Note: the PDK is modified. The flow below ran on IHP SG13G2 with a modified .lib file, in which the cells' delays, pin capacitances and power were randomly rescaled. The results are therefore not those of the original IHP SG13G2. The other PDK files (.lef, .gds, wire RC) are unchanged.

## config.mk

```make
export PLATFORM = ihp-sg13g2
export DESIGN_NAME = dap_ahb_mem_bridge
export DESIGN_NICKNAME = d
export VERILOG_FILES = /design/src/rtl/dap_ahb_mem_bridge.sv
export SDC_FILE = /design/constraint.sdc
export NUM_CORES = 1
export LEC_CHECK = 0
export BUFFER_PORTS_ARGS = -buffer_cell sg13g2_buf_2
export CORE_MARGIN = 20
export CORE_UTILIZATION = 38
export CTS_CLUSTER_DIAMETER = 30
export DETAILED_ROUTE_END_ITERATION = 10
export LIB_FILES = /design/modified/sg13g2_stdcell_typ_1p20V_25C.lib
export MAX_ROUTING_LAYER = Metal4
export PLACE_DENSITY = 0.95
export SETUP_SLACK_MARGIN = 0.15
export SLEW_MARGIN = 15
export SYNTH_ARGS = -nofsm -noshare
export SYNTH_HDL_FRONTEND = slang
export SYNTH_SLANG_ARGS = --single-unit
```

## constraint.sdc

```tcl
create_clock -name clk -period 1.9 [get_ports clk]
set_input_delay 0.38 -clock clk [delete_from_list [all_inputs] [get_ports clk]]
set_output_delay 0.38 -clock clk [all_outputs]
set_load 0.005 [all_outputs]
```

## src/rtl/dap_ahb_mem_bridge.sv

```systemverilog
// dap_ahb_mem_bridge
// AHB-Lite slave front-end for DAP peripheral register blocks. An accepted
// address phase is latched and replayed in the data phase on a single-cycle
// memory-style register interface, with byte strobes derived from size and
// address. Illegal transfers get the two-cycle AHB ERROR response.
//
// Ports
//   clk, reset        : clock, synchronous active-high reset
//   HSEL..HREADY      : AHB-Lite slave inputs (address/control, write data)
//   HREADYOUT, HRESP  : slave ready / response
//   HRDATA            : read data back to the bus
//   ahb_write_en      : one-cycle register write strobe
//   ahb_read_en       : register read enable
//   ahb_addr          : latched register byte address (ADDRWIDTH bits)
//   ahb_wdata         : write data, HWDATA passed through
//   ahb_byte_strobe   : byte lane enables
//   ahb_rdata         : read data from the register block (combinational)
module dap_ahb_mem_bridge #(
  parameter int unsigned ADDRWIDTH = 12,
  parameter bit          READ_WAIT = 1'b0
) (
  input  logic                 clk,
  input  logic                 reset,
  input  logic                 HSEL,
  input  logic [31:0]          HADDR,
  input  logic [1:0]           HTRANS,
  input  logic                 HWRITE,
  input  logic [2:0]           HSIZE,
  input  logic [31:0]          HWDATA,
  input  logic                 HREADY,
  output logic                 HREADYOUT,
  output logic                 HRESP,
  output logic [31:0]          HRDATA,
  output logic                 ahb_write_en,
  output logic                 ahb_read_en,
  output logic [ADDRWIDTH-1:0] ahb_addr,
  output logic [31:0]          ahb_wdata,
  output logic [3:0]           ahb_byte_strobe,
  input  logic [31:0]          ahb_rdata
);

  typedef enum logic [2:0] {
    ST_IDLE   = 3'd0,
    ST_ACCESS = 3'd1,
    ST_RWAIT  = 3'd2,
    ST_ERR1   = 3'd3,
    ST_ERR2   = 3'd4
  } state_t;

  state_t state_q;
  state_t state_d;

  logic                 vld_p0;
  logic                 legal_p0;
  logic [3:0]           strb_p0;
  logic                 stall;
  logic [ADDRWIDTH-1:0] addr_p1;
  logic                 write_p1;
  logic [3:0]           strb_p1;
  logic [31:0]          rdata_p2;
  logic                 unused_inputs;

  function automatic logic transfer_legal(input logic [2:0] size, input logic [1:0] lane);
    case (size)
      3'd0:    transfer_legal = 1'b1;
      3'd1:    transfer_legal = ~lane[0];
      3'd2:    transfer_legal = (lane == 2'b00);
      default: transfer_legal = 1'b0;
    endcase
  endfunction

  function automatic logic [3:0] byte_strobe(input logic [2:0] size, input logic [1:0] lane);
    case (size)
      3'd0:    byte_strobe = 4'b0001 << lane;
      3'd1:    byte_strobe = 4'b0011 << {lane[1], 1'b0};
      3'd2:    byte_strobe = 4'b1111;
      default: byte_strobe = 4'b0000;
    endcase
  endfunction

  // Address bits above the register window and HTRANS[0] are not decoded.
  assign unused_inputs = ^{HADDR[31:ADDRWIDTH], HTRANS[0]};

  // RWAIT and ERR1 are the only cycles that hold the bus; a new address
  // phase cannot be taken there even if HREADY is not wired back to us.
  assign stall = (state_q == ST_RWAIT) || (state_q == ST_ERR1);

  // ---- address phase (p0) ----
  assign vld_p0   = HSEL & HREADY & HTRANS[1] & ~stall;
  assign legal_p0 = transfer_legal(HSIZE, HADDR[1:0]);
  assign strb_p0  = byte_strobe(HSIZE, HADDR[1:0]);

  always_ff @(posedge clk) begin
    if (reset) begin
      state_q <= ST_IDLE;
    end else begin
      state_q <= state_d;
    end
  end

  always_ff @(posedge clk) begin
    if (reset) begin
      addr_p1  <= '0;
      write_p1 <= 1'b0;
      strb_p1  <= 4'b0000;
    end else if (vld_p0) begin
      addr_p1  <= HADDR[ADDRWIDTH-1:0];
      write_p1 <= HWRITE;
      strb_p1  <= strb_p0;
    end
  end

  // ---- data phase (p1) / registered read data (p2) ----
  always_ff @(posedge clk) begin
    if (state_q == ST_RWAIT) begin
      rdata_p2 <= ahb_rdata;
    end
  end

  always_comb begin
    state_d = state_q;
    case (state_q)
      ST_RWAIT: state_d = ST_ACCESS;
      ST_ERR1:  state_d = ST_ERR2;
      default: begin
        if (vld_p0) begin
          if (!legal_p0) begin
            state_d = ST_ERR1;
          end else if (READ_WAIT && !HWRITE) begin
            state_d = ST_RWAIT;
          end else begin
            state_d = ST_ACCESS;
          end
        end else begin
          state_d = ST_IDLE;
        end
      end
    endcase
  end

  // Enables are masked by reset so a data phase caught by reset never commits.
  always_comb begin
    HREADYOUT    = ~stall;
    HRESP        = 1'b0;
    HRDATA       = 32'h0;
    ahb_write_en = 1'b0;
    ahb_read_en  = 1'b0;
    case (state_q)
      ST_ACCESS: begin
        if (write_p1) begin
          ahb_write_en = ~reset;
        end else begin
          ahb_read_en = ~reset;
          if (!reset) begin
            HRDATA = READ_WAIT ? rdata_p2 : ahb_rdata;
          end
        end
      end
      ST_RWAIT: ahb_read_en = ~reset;
      ST_ERR1:  HRESP = 1'b1;
      ST_ERR2:  HRESP = 1'b1;
      default:  ;
    endcase
  end

  assign ahb_addr        = addr_p1;
  assign ahb_byte_strobe = strb_p1;
  assign ahb_wdata       = HWDATA;

endmodule

```

## ihp-sg13g2_excerpts/config.mk

```make
# Some lines of ihp-sg13g2/config.mk
# A value set with ?= is a default, which the design's own settings replace.
export DONT_USE_CELLS += \
sg13g2_lgcp_1 \
sg13g2_sighold \
sg13g2_slgcp_1 \
sg13g2_dfrbp_2
export IO_PLACER_V ?= Metal2
export IO_PLACER_H ?= Metal3
export CORE_MARGIN ?= 17.5
export PLACE_DENSITY ?= 0.65
export MIN_ROUTING_LAYER    ?= Metal2
export MAX_ROUTING_LAYER    ?= Metal5
```

## ihp-sg13g2_excerpts/tech.lef

```lef
# Some lines of ihp-sg13g2/lef/sg13g2_tech.lef
LAYER Metal1
  TYPE ROUTING ;
  DIRECTION HORIZONTAL ;
  PITCH 0.42 ;
  WIDTH 0.16 ;
END Metal1
LAYER Metal2
  TYPE ROUTING ;
  DIRECTION VERTICAL ;
  PITCH 0.48 ;
  WIDTH 0.20 ;
END Metal2
LAYER Metal3
  TYPE ROUTING ;
  DIRECTION HORIZONTAL ;
  PITCH 0.42 ;
  WIDTH 0.20 ;
END Metal3
LAYER Metal4
  TYPE ROUTING ;
  DIRECTION VERTICAL ;
  PITCH 0.48 ;
  WIDTH 0.20 ;
END Metal4
LAYER Metal5
  TYPE ROUTING ;
  DIRECTION HORIZONTAL ;
  PITCH 0.42 ;
  WIDTH 0.20 ;
END Metal5
# Some lines of ihp-sg13g2/lef/sg13g2_stdcell.lef
SITE CoreSite
  CLASS CORE ;
  SIZE 0.48 BY 3.78 ;
END CoreSite
```

## ihp-sg13g2_excerpts/setRC.tcl

```tcl
# Some lines of ihp-sg13g2/setRC.tcl
# Resistance in kohm and capacitance in pF, per um of wire. Final timing uses extracted values instead.
set_layer_rc -layer Metal2 -resistance 2.53519E-03 -capacitance 1.69121E-04
set_layer_rc -layer Metal3 -resistance 1.54329E-03 -capacitance 1.82832E-04
set_layer_rc -layer Metal4 -resistance 6.31424E-04 -capacitance 1.66454E-04
set_layer_rc -layer Metal5 -resistance 6.84051E-04 -capacitance 8.57431E-05
set_wire_rc -signal -resistance 2.07259E-03 -capacitance 1.73072E-04
set_wire_rc -clock -resistance 2.48603E-03 -capacitance 1.44812E-04
```

## ihp-sg13g2_excerpts/modified/cells.lib

```liberty
/* modified .lib (not the original values) */
/* Excerpt of the modified library that the flow read. It holds, for a selection of cell families,
   the type with the most instances after synthesis of run 1. Some cells of the worst setup path
   after synthesis of run 1 are included. Delay tables are given for some arcs of that path, cut to
   the rows and columns near its slews and loads. Further tables are examples, with their first few
   index points only. Other cells, attributes and tables are omitted. */
/* /design/modified/sg13g2_stdcell_typ_1p20V_25C.lib (modified) */
library (sg13g2_stdcell_typ_1p20V_25C) {
  delay_model : table_lookup;
  capacitive_load_unit (1,pf);
  leakage_power_unit : "1pW";
  time_unit : "1ns";
  voltage_unit : "1V";
  nom_voltage : 1.2;
  power_lut_template (POWER_7x7ds1) {
    variable_1 : input_transition_time;
    variable_2 : total_output_net_capacitance;
  }
  lu_table_template (TIMING_DELAY_7x7ds1) {
    variable_1 : input_net_transition;
    variable_2 : total_output_net_capacitance;
  }
  power_lut_template (passive_POWER_7x1ds1) {
    variable_1 : input_transition_time;
  }
  cell (sg13g2_a21oi_1) {
    area : 9.072;
    cell_leakage_power : 234.678;
    pin (Y) {
      direction : "output";
      function : "!((A1*A2)+B1)";
      timing () {
        related_pin : "A1";
        timing_sense : negative_unate;
        timing_type : combinational;
        cell_rise (TIMING_DELAY_7x7ds1) {
          index_1 ("0.0186, 0.0966");
          index_2 ("0.001, 0.0234");
          values ( \
            "0.0314298, 0.119731", \
            "0.048674, 0.141479" \
          );
        }
      }
    }
    pin (A1) {
      direction : "input";
      capacitance : 0.00262211;
    }
    pin (A2) {
      direction : "input";
      capacitance : 0.00265306;
    }
    pin (B1) {
      direction : "input";
      capacitance : 0.00250411;
    }
  }
  cell (sg13g2_and2_1) {
    area : 9.072;
    cell_leakage_power : 266.963;
    pin (X) {
      direction : "output";
      function : "(A*B)";
      timing () {
        related_pin : "B";
        timing_sense : positive_unate;
        timing_type : combinational;
        cell_rise (TIMING_DELAY_7x7ds1) {
          index_1 ("0.0186, 0.0966");
          index_2 ("0.001, 0.0234, 0.039");
          values ( \
            "0.0538569, 0.106177, 0.139306", \
            "0.0773543, 0.130275, 0.163446" \
          );
        }
      }
      internal_power () {
        related_pin : "B";
        rise_power (POWER_7x7ds1) {
          index_1 ("0.0186, 0.0966, 0.174");
          index_2 ("0.001, 0.0234, 0.039");
          values ( \
            "0.00603917, 0.00635022, 0.00635203", \
            "0.00584864, 0.00612708, 0.00620153", \
            "0.00581393, 0.00604604, 0.0060729" \
          );
        }
      }
    }
    pin (A) {
      direction : "input";
      capacitance : 0.00244086;
    }
    pin (B) {
      direction : "input";
      capacitance : 0.00243468;
    }
  }
  cell (sg13g2_buf_1) {
    area : 7.2576;
    cell_leakage_power : 263.658;
    pin (X) {
      direction : "output";
      function : "A";
      internal_power () {
        related_pin : "A";
        rise_power (POWER_7x7ds1) {
          index_1 ("0.0186, 0.0966, 0.174");
          index_2 ("0.001, 0.0234");
          values ( \
            "0.00508583, 0.00545073", \
            "0.00484431, 0.00514341", \
            "0.00487813, 0.00509754" \
          );
        }
      }
    }
    pin (A) {
      direction : "input";
      capacitance : 0.00205968;
    }
  }
  cell (sg13g2_buf_8) {
    area : 23.5872;
    pin (X) {
      direction : "output";
      function : "A";
      timing () {
        related_pin : "A";
        timing_sense : positive_unate;
        timing_type : combinational;
        cell_rise (TIMING_DELAY_7x7ds1) {
          index_1 ("0.0966, 0.174");
          index_2 ("0.001, 0.1872");
          values ( \
            "0.0721324, 0.129125", \
            "0.0910725, 0.149577" \
          );
        }
      }
    }
    pin (A) {
      direction : "input";
      capacitance : 0.00779486;
    }
  }
  cell (sg13g2_dfrbpq_1) {
    area : 48.9888;
    cell_leakage_power : 735.143;
    pin (Q) {
      direction : "output";
      function : "IQ";
      timing () {
        related_pin : "CLK";
        timing_sense : non_unate;
        timing_type : rising_edge;
        cell_rise (TIMING_DELAY_7x7ds1) {
          index_1 ("0.0186, 0.0966");
          index_2 ("0.001, 0.0234");
          values ( \
            "0.128176, 0.181676", \
            "0.158984, 0.212956" \
          );
        }
      }
    }
    pin (CLK) {
      direction : "input";
      capacitance : 0.00310204;
      internal_power () {
        rise_power (passive_POWER_7x1ds1) {
          index_1 ("0.0186, 0.0966, 0.174");
          values ( \
            "0.0132562, 0.0127926, 0.0128243" \
          );
        }
      }
    }
    pin (D) {
      direction : "input";
      capacitance : 0.00158997;
    }
    pin (RESET_B) {
      direction : "input";
      capacitance : 0.00569706;
    }
    ff (IQ,IQN) {
      clear : "RESET_B'";
      clocked_on : "CLK";
      next_state : "D";
    }
  }
  cell (sg13g2_inv_1) {
    area : 5.4432;
    cell_leakage_power : 114.666;
    pin (Y) {
      direction : "output";
      function : "!(A)";
      timing () {
        related_pin : "A";
        timing_sense : negative_unate;
        timing_type : combinational;
        cell_rise (TIMING_DELAY_7x7ds1) {
          index_1 ("0.0186, 0.0966, 0.174");
          index_2 ("0.001, 0.0234");
          values ( \
            "0.0257059, 0.106121", \
            "0.0497917, 0.159224", \
            "0.0618241, 0.201288" \
          );
        }
      }
    }
    pin (A) {
      direction : "input";
      capacitance : 0.00278143;
    }
  }
  cell (sg13g2_nand2_1) {
    area : 7.2576;
    cell_leakage_power : 91.8075;
    pin (Y) {
      direction : "output";
      function : "!(A*B)";
      timing () {
        related_pin : "B";
        timing_sense : negative_unate;
        timing_type : combinational;
        cell_fall (TIMING_DELAY_7x7ds1) {
          index_1 ("0.0186, 0.0966");
          index_2 ("0.001, 0.0234, 0.039");
          values ( \
            "0.0252438, 0.092286, 0.138138", \
            "0.04298, 0.118843, 0.16526" \
          );
        }
      }
    }
    pin (A) {
      direction : "input";
      capacitance : 0.00253962;
    }
    pin (B) {
      direction : "input";
      capacitance : 0.00262075;
    }
  }
  cell (sg13g2_nor2_1) {
    area : 7.2576;
    cell_leakage_power : 97.8497;
    pin (Y) {
      direction : "output";
      function : "!(A+B)";
    }
    pin (A) {
      direction : "input";
      capacitance : 0.00319271;
    }
    pin (B) {
      direction : "input";
      capacitance : 0.00306501;
    }
  }
  cell (sg13g2_nor2_2) {
    area : 10.8864;
    pin (Y) {
      direction : "output";
      function : "!(A+B)";
      timing () {
        related_pin : "B";
        timing_sense : negative_unate;
        timing_type : combinational;
        cell_rise (TIMING_DELAY_7x7ds1) {
          index_1 ("0.0186, 0.0966");
          index_2 ("0.0234, 0.039");
          values ( \
            "0.0715084, 0.104382", \
            "0.0959342, 0.129546" \
          );
        }
      }
    }
    pin (A) {
      direction : "input";
      capacitance : 0.00609349;
    }
    pin (B) {
      direction : "input";
      capacitance : 0.00588454;
    }
  }
  cell (sg13g2_nor3_1) {
    area : 9.072;
    pin (Y) {
      direction : "output";
      function : "!(A+B+C)";
      timing () {
        related_pin : "C";
        timing_sense : negative_unate;
        timing_type : combinational;
        cell_rise (TIMING_DELAY_7x7ds1) {
          index_1 ("0.0186, 0.0966, 0.174");
          index_2 ("0.001, 0.0234");
          values ( \
            "0.0395784, 0.18425", \
            "0.0575482, 0.20543", \
            "0.0694063, 0.227266" \
          );
        }
      }
    }
    pin (A) {
      direction : "input";
      capacitance : 0.00316153;
    }
    pin (B) {
      direction : "input";
      capacitance : 0.00317337;
    }
    pin (C) {
      direction : "input";
      capacitance : 0.0030437;
    }
  }
  cell (sg13g2_o21ai_1) {
    area : 9.072;
    cell_leakage_power : 179.829;
    pin (Y) {
      direction : "output";
      function : "!((A1+A2)*B1)";
      timing () {
        related_pin : "A1";
        timing_sense : negative_unate;
        timing_type : combinational;
        cell_rise (TIMING_DELAY_7x7ds1) {
          index_1 ("0.0186, 0.0966, 0.174");
          index_2 ("0.001, 0.0234");
          values ( \
            "0.0608258, 0.203501", \
            "0.086767, 0.232989", \
            "0.103634, 0.258226" \
          );
        }
      }
    }
    pin (A1) {
      direction : "input";
      capacitance : 0.00414701;
    }
    pin (A2) {
      direction : "input";
      capacitance : 0.00410894;
    }
    pin (B1) {
      direction : "input";
      capacitance : 0.00394784;
    }
  }
  cell (sg13g2_or2_1) {
    area : 9.072;
    cell_leakage_power : 220.598;
    pin (X) {
      direction : "output";
      function : "(A+B)";
      timing () {
        related_pin : "A";
        timing_sense : positive_unate;
        timing_type : combinational;
        cell_rise (TIMING_DELAY_7x7ds1) {
          index_1 ("0.0186, 0.0966, 0.174");
          index_2 ("0.001, 0.0234, 0.039");
          values ( \
            "0.0450934, 0.0978728, 0.132619", \
            "0.0748243, 0.128022, 0.162811", \
            "0.0939976, 0.147891, 0.182647" \
          );
        }
      }
    }
    pin (A) {
      direction : "input";
      capacitance : 0.00241938;
    }
    pin (B) {
      direction : "input";
      capacitance : 0.00225118;
    }
  }
  cell (sg13g2_tiehi) {
    area : 7.2576;
    cell_leakage_power : 96.9704;
    pin (L_HI) {
      direction : "output";
      function : "1";
    }
  }
}
```

# results with the modified .lib
# After elaboration in Yosys (flattened, before gate mapping)
# Index checks and enable logic that the tools add are counted.
# Widths: inputs -> output; s select.
# classes
eq_ne	6
shift	2
n_mux	13
bitwise_logic	6
n_reduce_logical	4
# ops
op	n
$mux 32	3
$pmux 4 s3	1
$eq 3x2->1 const B	3
$eq 3x1->1 const B	2
$pmux 3 s2	1
$mux 1	4
$shl 1x2->4 const A	1
$shl 2x2->4 const A	1
$and 1x1->1	3
$eq 3x3->1 const B	1
$logic_not 3->1	1
$mux 3	1
$not 1->1	3
$pmux 1 s3	1
$logic_not 2->1	1
$mux 2	1
$pmux 1 s2	1
$reduce_or 2->1	1
$logic_or 1x1->1	1
# totals
register_bits	20
in_bits	106

# Longest topological paths before layout
# Gate-level depths: netlist of run 1.
# logic_depth
word_depth	6
mapped_depth	6
ltp_nobuf	4

# Least setup slack after synthesis of run 1
# OpenSTA, ideal clock, no wires.
# synth_path
path_kind	input -> output
from	input port reset
to	output port HRDATA[0]
t_arrival_ps	736
t_required_ps	1520
slack_ps	784
cell_stages	5
cell_sequence	nor3_1 nand2_1 nor2_2 buf_8 and2_1
# synth_via
elab_chain_len	3
# synth_lines
element	line	rtl
from (decl)	23	input logic reset,
$mux 32	154	if (!reset) begin
$mux 32	150	if (write_p1) begin
$mux 32	148	case (state_q)
to (decl)	33	output logic [31:0] HRDATA,
# No other way between the ends.

# Worst setup path in the final report of run 1
# layout_path
from	input port reset
to	output port HRDATA[26]
# The elaborated chain is that of the path after synthesis.

# Cells and area after synthesis of run 1, for the excerpt's cell types
# synth_cell_usage
cell_type	n	area_um2
buf_1	33	239.5
and2_1	32	290.3
nand2_1	24	174.2
dfrbpq_1	20	979.8
a21oi_1	12	108.9
nor2_1	6	43.5
buf_8	5	117.9
o21ai_1	4	36.3
inv_1	4	21.8
nor3_1	3	27.2
or2_1	2	18.1
nor2_2	1	10.9
tiehi	1	7.3
types not in the excerpt (12)	31	420.9
total	178	2496.6

# Slew, load and delay along the worst setup path after synthesis of run 1
# OpenSTA, ideal clock, no wires.
# synth_path_start
path_kind	input -> output
input_arrival_ns	0.3800
# synth_arcs
cell_type	arc	edges	input_transition_ns	load_pF	cell_delay_ns
nor3_1	C->Y	fall->rise	0.0000	0.0052	0.0623
nand2_1	B->Y	rise->fall	0.0757	0.0057	0.0538
nor2_2	B->Y	fall->rise	0.0366	0.0312	0.0936
buf_8	A->X	rise->rise	0.1047	0.0249	0.0814
and2_1	B->X	rise->rise	0.0229	0.0050	0.0645
# synth_capture
t_arrival_ns	0.7356
t_required_ns	1.5200
slack_ns	0.7844

# results with the modified .lib
==> out/qor.txt, run 1 <==
Pins Over Slew Limit: 0
CP endpoint kind: primary output
port bufs: 104
crit-path max FO: 8
CTS max path bufs: 2
# setup viols final: 0
total wire length: 6707 µm
drt drc: 0
share of layout cells above drive strength 1: 47.10%
Slew @ Worst Pin: 0.2080 ns
max-fanout violation count: 0
diodes inserted: 0
skew final: 0.002125 ns
TNS Setup: 0 ns
CTS sink count: 20
Finished Cell Area: 0.003299 mm²
die area: 0.01465 mm²
Final ANT Viol Nets: 0
via count: 1,316
grt ovf: 0
Worst R2R Path Depth: 6
area grow syn2layout: 32.12%
Routed wire per std cell: 24.30 µm
crit path time final: 1.409 ns
I/O pin count: 190
final hold violation count: 0
Req. time, crit path: 1.52 ns
hold endpoint: ahb_byte_strobe[2]
Total GRT Usage: 8.422%
DP Area: 0.003226 mm²
DR iter-0 viols: 46
power per cell area: 296.6 mW/mm²
worst r2r src: state_q[2]
htree depth: 2
largest net degree at the start of global routing: 9
Placeable Area: 0.006096 mm²
post-cts gate resize count: 0
HP Start: ahb_byte_strobe[2]
FF-to-FF setup slack: 0.93 ns
post-synthesis register bit count: 20
Die Ht: 121.1 µm
CTS tree: built
initial antenna violation count: 0
crit-path max cell delay: 0.12 ns
Hold Buf Count CTS: 0
FF-to-FF End: ahb_byte_strobe[1]
sequential area share after synthesis: 39.24%
Clock Latency Late Sink: 0.14 ns
starting density of the core: 40.95%
vias per cell: 4.768
hold depth: 2
crit path kind: input port to primary output
GP Congestion: 0.6768
Static Leak: 335.3 nW
vias in the first global route: 1,316
Max Clk Rate: 0.7098 GHz
status: complete, no violations
first-pass GRT wire length: 9302 µm
DP HPWL: 5892 µm
CP startpoint: reset
critical path's slowest cell: buf_1
root buffer cell: buf_4
clk slew on worst S/H paths: 0.03 ns
cells after synthesis: 178
Final #Nets: 384
chip width: 121.1 µm
ranking of synthesized cells by area: dfrbpq_1, and2_1, buf_1
max-cap violations: 0
syn avg cell area: 14.03 µm²
drt pass-1 iters: 4
setup bufs post-CTS: 0
Post-Syn Area: 0.002497 mm²
Ys Warns: 1
Max rail drop VDD: 4.131 mV
RSZ-0062 raised after global routing: false
period utilization: 74.15%
Slew HR: 91.70%
leading area contributor after synthesis: dfrbpq_1
Distinct cells, synth: 25
n_taps: 0
total CTS buffers: 5
FP Rows: 20
post-synth top area share: 39.24%
crit path cell chain: buf_2, nor3_1, nand2_1, nor2_2, buf_1, buf_1, and2_1, buf_2
Hold/Removal Path Class: flop to flop
crit path launch type: input port
arrival time at the worst endpoint: 1.03 ns
[cells in the final DEF, fill, tap and decap left out]
cell	count
or2_1	2
nor3_1	3
buf_2	104
inv_1	4
a21o_1	1
dfrbpq_1	20
a21oi_2	9
a21oi_1	12
tiehi	20
nand2_1	24
nor2_2	1
and2_1	32
nor2_1	6
nand4_1	1
nand2_2	9
o21ai_1	4
nand3_1	4
nor3_2	1
buf_4	5
and4_1	1
and3_1	1
nand2b_2	1
buf_1	11
[cell families after synthesis]
group           after synthesis  share of synthesized area (%)
simple gates                 86                          30.74
flops                        20                          39.24
buf+inv                      45                          18.17
other cells                   1                         0.2907
compound gates               26                          11.56
[metrics by stage]
step,hold slack (ns),setup WS (ns),power (W),utilization (%),std cells
after global placement,0.2154,0.5077,0.0008017,52.92,271
after global routing,0.2323,0.4293,0.001012,54.11,276
final,0.2232,0.4912,0.0009782,54.11,276
after CTS,0.2260,0.4818,0.0009832,54.11,276
after detailed placement,0.2188,0.4847,0.0008061,52.92,271
after floorplan,0.2159,0.7844,0.0007704,-,197
[cells in the mapped netlist (all sizes together)]
cell type and instances:
nand2 33, a21o 1, or2 2, inv 4, nand4 1, nand3 4
dlygate4sd2 1, o21ai 4, and2 32, a21oi 21, dfrbpq 20, and4 1
nor3 4, buf 40, tiehi 1, nand2b 1, nor2 7, and3 1
[sequential cells by signal (all words and copies together), names as in the netlist]
register,cells
ahb_byte_strobe,4
state_q,3
write_p1,1
ahb_addr,12
[layout make-up]
type                            count  area, µm²
Clock buffer                        5      72.58
Fill cell                         364       2798
Inverter                            4      21.77
Multi-Input combinational cell    112       1056
Sequential cell                    20      979.8
Tie cell                           20      145.2
Timing Repair Buffer              115       1023
[power breakdown]
group / switching (W) / internal, W
Combinational: 0.0000484 / 0.0000462
Sequential: 0.00000417 / 0.000702
Clock: 0.0000912 / 0.0000862
Total: 0.000144 / 0.000834
[routing by layer]
layer	vias to the layer above	track usage [%]	wire length (µm)
Metal1	725	-	-
Metal2	553	15.67	3724
Metal3	38	9.032	2904
Metal4	0	0.3638	78
Metal5	-	-	0
[critical path, delay by kind of cell]
| kind | cells | cell delay (ns) |
|---|---|---|
| buf+inv | 4 | 0.34 |
| simple gates | 4 | 0.31 |
[worst max-delay path by stage]
stage / to / slack [ns] / cells past startpoint
floorplan: HRDATA[0] / 0.78 / 5
global placement: HRDATA[25] / 0.51 / 8
detailed placement: HRDATA[8] / 0.48 / 8
CTS: HRDATA[8] / 0.48 / 8
global route: HRDATA[28] / 0.43 / 8
finish: HRDATA[26] / 0.49 / 8
(Power assumes the default switching activity.)
==> run 2: changes to the inputs <==
--- a/config.mk
+++ b/config.mk
@@ -7,12 +7,12 @@
 export LEC_CHECK = 0
 export BUFFER_PORTS_ARGS = -buffer_cell sg13g2_buf_2
 export CORE_MARGIN = 20
-export CORE_UTILIZATION = 38
+export CORE_UTILIZATION = 32
 export CTS_CLUSTER_DIAMETER = 30
 export DETAILED_ROUTE_END_ITERATION = 10
 export LIB_FILES = /design/modified/sg13g2_stdcell_typ_1p20V_25C.lib
 export MAX_ROUTING_LAYER = Metal4
-export PLACE_DENSITY = 0.95
+export PLACE_DENSITY = 0.89
 export SETUP_SLACK_MARGIN = 0.15
 export SLEW_MARGIN = 15
 export SYNTH_ARGS = -nofsm -noshare
==> constraint.sdc (replaced) <==
create_clock -name clk -period 1.2 [get_ports clk]
set_input_delay 0.24 -clock clk [delete_from_list [all_inputs] [get_ports clk]]
set_output_delay 0.24 -clock clk [all_outputs]
set_load 0.005 [all_outputs]
# results with the modified .lib
==> run 2 against run 1 <==
  * First-iteration DRC count shrank 46%
  * Core utilization shrank 7.7 points
  * Clock skew is essentially flat
  * Clock power grew 62%
  * Via count grew 2.7%
  * Critical path type is now flop to primary output
==> out/qor.txt, run 2 (same netlist as run 1, synthesis figures left out) <==
status: complete, no violations
largest net degree at the start of global routing: 9 (unchanged)
Worst R2R Path Depth: 5 (-1)
first-pass GRT wire length: 10,030 µm (+7.8%)
share of layout cells above drive strength 1: 49.82% (+2.7 points)
die area: 0.01647 mm² (+12%)
clk slew on worst S/H paths: 0.03 ns (about the same)
root buffer cell: buf_4
crit path time final: 0.9873 ns
Metal3 WL: 3207 µm (+10%)
Switch Pwr: 0.0002350 W (+64%)
total wire length: 7045 µm (+5.0%)
CTS max path bufs: 2 (unchanged)
Clock Latency Late Sink: 0.14 ns (about the same)
Total GRT Usage: 7.825% (-0.60 points)
hold depth: 3 (+1)
area grow syn2layout: 35.83%
CP endpoint kind: primary output
max reg flops: 12 (unchanged)
Die Ht: 128.3 µm (+6.0%)
chip width: 128.3 µm (+6.0%)
DR iter-0 viols: 25 (-46%)
via count: 1,351 (+2.7%)
Final #Nets: 389 (+1.3%)
initial antenna violation count: 0 (unchanged)
sequential group share of total power: 71.6% (-0.6 points)
most common cell after layout, fill and taps aside: buf_2
most frequent cells in the layout: buf_2, and2_1, nand2_1
grt ovf: 0 (unchanged)
period utilization: 82.27%
hold endpoint: ahb_addr[2]
power per cell area: 460.3 mW/mm² (+55%)
Hold Buf Count CTS: 0 (unchanged)
I/O pin count: 190 (unchanged)
FP Rows: 22 (+10%)
port bufs: 104 (unchanged)
Hold/Removal Path Class: input port to flop
worst r2r src: state_q[2]
Power Internal: 0.001326 W (+59%)
diodes inserted: 0 (unchanged)
Static Leak: 455.3 nW (+36%)
crit path kind: flop to primary output
Metal2 Routed Length: 3758 µm (+0.91%)
crit path launch type: flop
Tot Pwr: 0.001561 W (+60%)
Final ANT Viol Nets: 0 (unchanged)
max-cap violations: 0 (unchanged)
CTS sink count: 20 (unchanged)
Placeable Area: 0.007305 mm² (+20%)
htree depth: 2 (unchanged)
arrival time at the worst endpoint: 0.75 ns (-0.28 ns)
drt drc: 0 (unchanged)
CTS tree: built
max-fanout violation count: 0 (unchanged)
Comb pwr share: 10.0% (+0.3 points)
Layout fillers: 461 (+27%)
DP Area: 0.003248 mm² (+0.68%)
HP Start: HADDR[2]
total CTS buffers: 5 (unchanged)
Metal4 Wirelength: 80 µm (+2.6%)
Clock power frac: 18.4% (+0.2 points)
Pins Over Slew Limit: 0 (unchanged)
Max Clk Rate: 1.013 GHz
Slew HR: 92.66% (+0.95 points)
Layout Cells excl Fill: 281 (+1.8%)
worst hold slack: 0.2174 ns (-0.005800 ns)
DP HPWL: 6101 µm (+3.6%)
vias in the first global route: 1,380 (+4.9%)
RSZ-0062 raised after global routing: true
GP Congestion: 0.6768 (unchanged)
crit-path max FO: 8 (unchanged)
# setup viols final: 0 (unchanged)
FF-to-FF End: ahb_byte_strobe[0]
switch share: 15.05% (+0.36 points)
TNS Setup: 0 ns (unchanged)
Routed wire per std cell: 25.07 µm (+3.2%)
Slew @ Worst Pin: 0.1841 ns (-0.02393 ns)
Max rail drop VDD: 3.569 mV (-14%)
Finished Cell Area: 0.003391 mm² (+2.8%)
n_taps: 0 (unchanged)
drt pass-1 iters: 4 (unchanged)
Req. time, crit path: 0.96 ns (-0.56 ns)
vias per cell: 4.808 (+0.83%)
placed insts: 271 (unchanged)
FF-to-FF setup slack: 0.40 ns (-0.53 ns)
final hold violation count: 0 (unchanged)
starting density of the core: 34.18% (-6.8 points)
skew final: 0.001710 ns (-0.0004149 ns)
==> run 2: changes by cell type in the layout (fill, tap and decap cells not counted), sizes merged <==
cell	previous run	this run
buf	120	125
==> run 2: worst max-delay path by stage <==
stage | start | end | slack (ns) | depth (start not counted)
after floorplan | reset | HRDATA[0] | 0.36 | 5
after global placement | reset | HRDATA[12] | 0.13 | 8
after detailed placement | reset | HRDATA[18] | 0.11 | 8
after CTS | reset | HRDATA[5] | 0.16 | 8
after global routing | state_q[1] | HRDATA[18] | 0.15 | 7
final | state_q[1] | HRDATA[18] | 0.21 | 7
==> run 2: critical path: stages (launching register included) <==
cell and delay, ns:
dfrbpq_2 0.16, nor3_2 0.08, nand2_2 0.04, nor2_2 0.06
buf_8 0.06, buf_4 0.07, and2_1 0.07, buf_2 0.06
==> run 2: layout make-up <==
| cell class | instances | area [µm²] | share of cell area (%) |
|---|---|---|---|
| Inverter | 4 | 21.77 | 0.6421 |
| Timing Repair Buffer | 120 | 1101 | 32.48 |
| Sequential cell | 20 | 983.4 | 29.00 |
| Tie cell | 20 | 145.2 | 4.280 |
| Multi-Input combinational cell | 112 | 1067 | 31.46 |
| Clock buffer | 5 | 72.58 | 2.140 |
==> run 2: power by group through the flow <==
stage / logic (W) / clock network (W) / registers [W]
after floorplan: 0.0000932 / 0 / 0.00113
after detailed placement: 0.000151 / 0 / 0.00113
after global routing: 0.000171 / 0.000324 / 0.00112
final: 0.000155 / 0.000288 / 0.00112
after global placement: 0.000146 / 0 / 0.00113
after CTS: 0.000152 / 0.000299 / 0.00112
==> run 2: metal layers <==
metal,up-vias,part of all wire (%),GRT usage (%)
Metal5,-,0,-
Metal4,0,1.1,0.4345
Metal3,32,46,8.866
Metal2,584,53,13.85
Metal1,735,-,-
==> run 2: through the flow <==
stage               util [%]  setup WS (ns)
floorplan                  -         0.3644
global placement       44.46         0.1254
detailed placement     44.46         0.1067
CTS                    45.65         0.1611
global route           46.42         0.1452
finish                 46.42         0.2127
==> run 2: what timing repair did <==
item | in CTS | in global routing
endpoints found under the setup margin | 24 | 25
pin swaps | 1 | 2
setup buffers | 1 | 4
cloned | 0 | 0
gates resized for setup | 1 | 8
==> run 3: changes to the inputs <==
--- a/config.mk
+++ b/config.mk
@@ -7,12 +7,12 @@
 export LEC_CHECK = 0
 export BUFFER_PORTS_ARGS = -buffer_cell sg13g2_buf_2
 export CORE_MARGIN = 20
-export CORE_UTILIZATION = 32
+export CORE_UTILIZATION = 36
 export CTS_CLUSTER_DIAMETER = 30
 export DETAILED_ROUTE_END_ITERATION = 10
 export LIB_FILES = /design/modified/sg13g2_stdcell_typ_1p20V_25C.lib
 export MAX_ROUTING_LAYER = Metal4
-export PLACE_DENSITY = 0.89
+export PLACE_DENSITY = 0.94
 export SETUP_SLACK_MARGIN = 0.15
 export SLEW_MARGIN = 15
 export SYNTH_ARGS = -nofsm -noshare
==> constraint.sdc (replaced) <==
create_clock -name clk -period 1 [get_ports clk]
set_input_delay 0.2 -clock clk [delete_from_list [all_inputs] [get_ports clk]]
set_output_delay 0.2 -clock clk [all_outputs]
set_load 0.005 [all_outputs]
# results with the modified .lib
==> run 3 against run 2 <==
  * Worst hold slack worse by 0.044 ns
  * Via count up 3.7%
  * Wire length down 2.2%
  * Die area down 7.7%
  * Combinational power up 33%
  * Global-route usage up 0.52 points
  * Critical path type unchanged
  * Largest cell class unchanged
  * Largest power group unchanged
  * Highest routed layer unchanged
==> out/qor.txt, run 3 (same netlist as run 1, synthesis figures left out) <==
share of layout cells above drive strength 1: 49.32% (-0.51 points)
port bufs: 104 (unchanged)
Tot Pwr: 0.001896 W (+21%)
Slew @ Worst Pin: 0.1562 ns (-0.02787 ns)
total wire length: 6887 µm (-2.2%)
Metal4 Wirelength: 85 µm (+6.3%)
Placeable Area: 0.006592 mm² (-9.8%)
largest net degree at the start of global routing: 9 (unchanged)
worst r2r src: state_q[1]
I/O pin count: 190 (unchanged)
Final ANT Viol Nets: 0 (unchanged)
Clock Latency Late Sink: 0.14 ns (about the same)
Crit path max-delay family: buffers and inverters
root buffer cell: buf_4
Static Leak: 376.4 nW (-17%)
crit path cell chain: nor3_2, buf_1, buf_1, buf_1, buf_1, buf_1, and3_1, buf_2
FP Rows: 21 (-4.5%)
total CTS buffers: 5 (unchanged)
Metal3 WL: 2813 µm (-12%)
TNS Setup: 0 ns (unchanged)
vias per cell: 4.798 (-0.21%)
Metal2 Routed Length: 3988 µm (+6.1%)
cell depth of the worst setup path: 8 (+1)
die area: 0.01520 mm² (-7.7%)
final hold violation count: 0 (unchanged)
CTS max path bufs: 2 (unchanged)
crit-path max cell delay: 0.15 ns (about the same)
starting density of the core: 37.88% (+3.7 points)
RSZ-0062 raised after global routing: true
most common cell after layout, fill and taps aside: buf_2
drt drc: 0 (unchanged)
Pins Over Slew Limit: 0 (unchanged)
crit path time final: 0.9607 ns
Routed wire per std cell: 23.59 µm (-5.9%)
DP HPWL: 5779 µm (-5.3%)
Final Util: 54.80% (+8.4 points)
arrival time at the worst endpoint: 0.76 ns (about the same)
max reg flops: 12 (unchanged)
max-fanout violation count: 0 (unchanged)
critical path's slowest cell: dfrbpq_2
clk slew on worst S/H paths: 0.03 ns (about the same)
gr busiest metal: Metal2
Req. time, crit path: 0.80 ns (-0.16 ns)
Buf/Inv on CP: 6 (+3)
initial antenna violation count: 0 (unchanged)
diodes inserted: 0 (unchanged)
crit-path most repeated cell: buf_1
Hold/Removal Path Class: input port to flop
area grow syn2layout: 44.69%
Slew HR: 93.77% (+1.1 points)
crit path kind: flop to primary output
n_taps: 0 (unchanged)
GP Congestion: 0.7538 (+11%)
Total GRT Usage: 8.347% (+0.52 points)
CTS tree: built
CP endpoint kind: primary output
grt ovf: 0 (unchanged)
Metal3 GRT Util: 8.575% (-0.29 points)
Max Clk Rate: 1.041 GHz
# setup viols final: 0 (unchanged)
crit path launch type: flop
status: complete, no violations
drt pass-1 iters: 4 (unchanged)
chip width: 123.3 µm (-3.9%)
FF-to-FF End: ahb_addr[3]
routing usage on Metal2: 16.11% (+2.3 points)
GR Util Metal4: 0.2768% (-0.16 points)
Max rail drop VDD: 7.431 mV (+110%)
vias in the first global route: 1,400 (+1.4%)
most frequent cells in the layout: buf_2, and2_1, nand2_1
hold depth: 3 (unchanged)
Final #Nets: 400 (+2.8%)
via count: 1,401 (+3.7%)
Worst R2R Path Depth: 6 (+1)
DR iter-0 viols: 61 (+140%)
CTS sink count: 20 (unchanged)
HP Start: HADDR[9]
power per cell area: 525.0 mW/mm² (+14%)
max-cap violations: 0 (unchanged)
skew final: 0.004007 ns (+0.002297 ns)
FF-to-FF setup slack: 0.21 ns (-0.19 ns)
Die Ht: 123.3 µm (-3.9%)
htree depth: 2 (unchanged)
first-pass GRT wire length: 9957 µm (-0.72%)
period utilization: 96.07%
hold endpoint: ahb_addr[9]
crit-path max FO: 2 (-6)
-- run 3: cell count changes in the layout (fill, tap and decap cells not counted) --
cell,change
buf_8,+8
buf_1,+6
buf_4,-3
buf_16,+1
buf_2,-1
nand2_1,+1
nand2_2,-1
-- run 3: timing repair --
item,in CTS,in global routing
pin swaps,21,17
endpoints found under the setup margin,33,39
setup buffers,9,3
hold buffers,0,0
gates resized for setup,8,11
-- run 3: metal layers --
metal   up-vias  part of all wire (%)
Metal5        -                     0
Metal4        0                   1.2
Metal3       30                    41
Metal2      610                    58
Metal1      761                     -
-- run 3: power breakdown --
group	internal (W)	switching [W]	total, W
sequential	0.00133	0.00000679	0.00134
clock	0.000164	0.000186	0.000350
combinational	0.000108	0.0000980	0.000206
-- run 3: worst max path at each step --
stage,from,endpoint
global placement,reset,HRDATA[9]
detailed placement,reset,HRDATA[10]
floorplan,reset,HRDATA[0]
finish,state_q[1],ahb_write_en
CTS,state_q[1],HRDATA[10]
global route,state_q[1],HRDATA[7]
-- run 3: layout make-up --
class | count | area (µm²)
multi-input cells | 112 | 1063
fillers | 381 | 2979
repair buffers | 131 | 1326
inverters | 4 | 21.77
flip-flops and latches | 20 | 983.4
clock buffers | 5 | 72.58
tie cells | 20 | 145.2
-- run 3: worst register-to-register path, stage delays in order, from the launching register on --
cell      delay [ns]
dfrbpq_2        0.15
buf_1           0.06
nand2b_2        0.04
and4_1          0.16
buf_1           0.16
nand2_1         0.07
a21oi_1         0.04
-- run 3: metrics by stage --
stage | instance area (µm²) | setup slack [ns] | hold WS, ns | std cells
6_report | 3612 | 0.03925 | 0.1736 | 292
4_1_cts | 3487 | 0.06518 | 0.1742 | 289
3_5_place_dp | 3290 | 0.03907 | 0.2190 | 275
3_3_place_gp | 3290 | 0.07049 | 0.2153 | 275
5_1_grt | 3612 | 0.002412 | 0.1718 | 292
2_1_floorplan | 2635 | 0.2444 | 0.2159 | 197
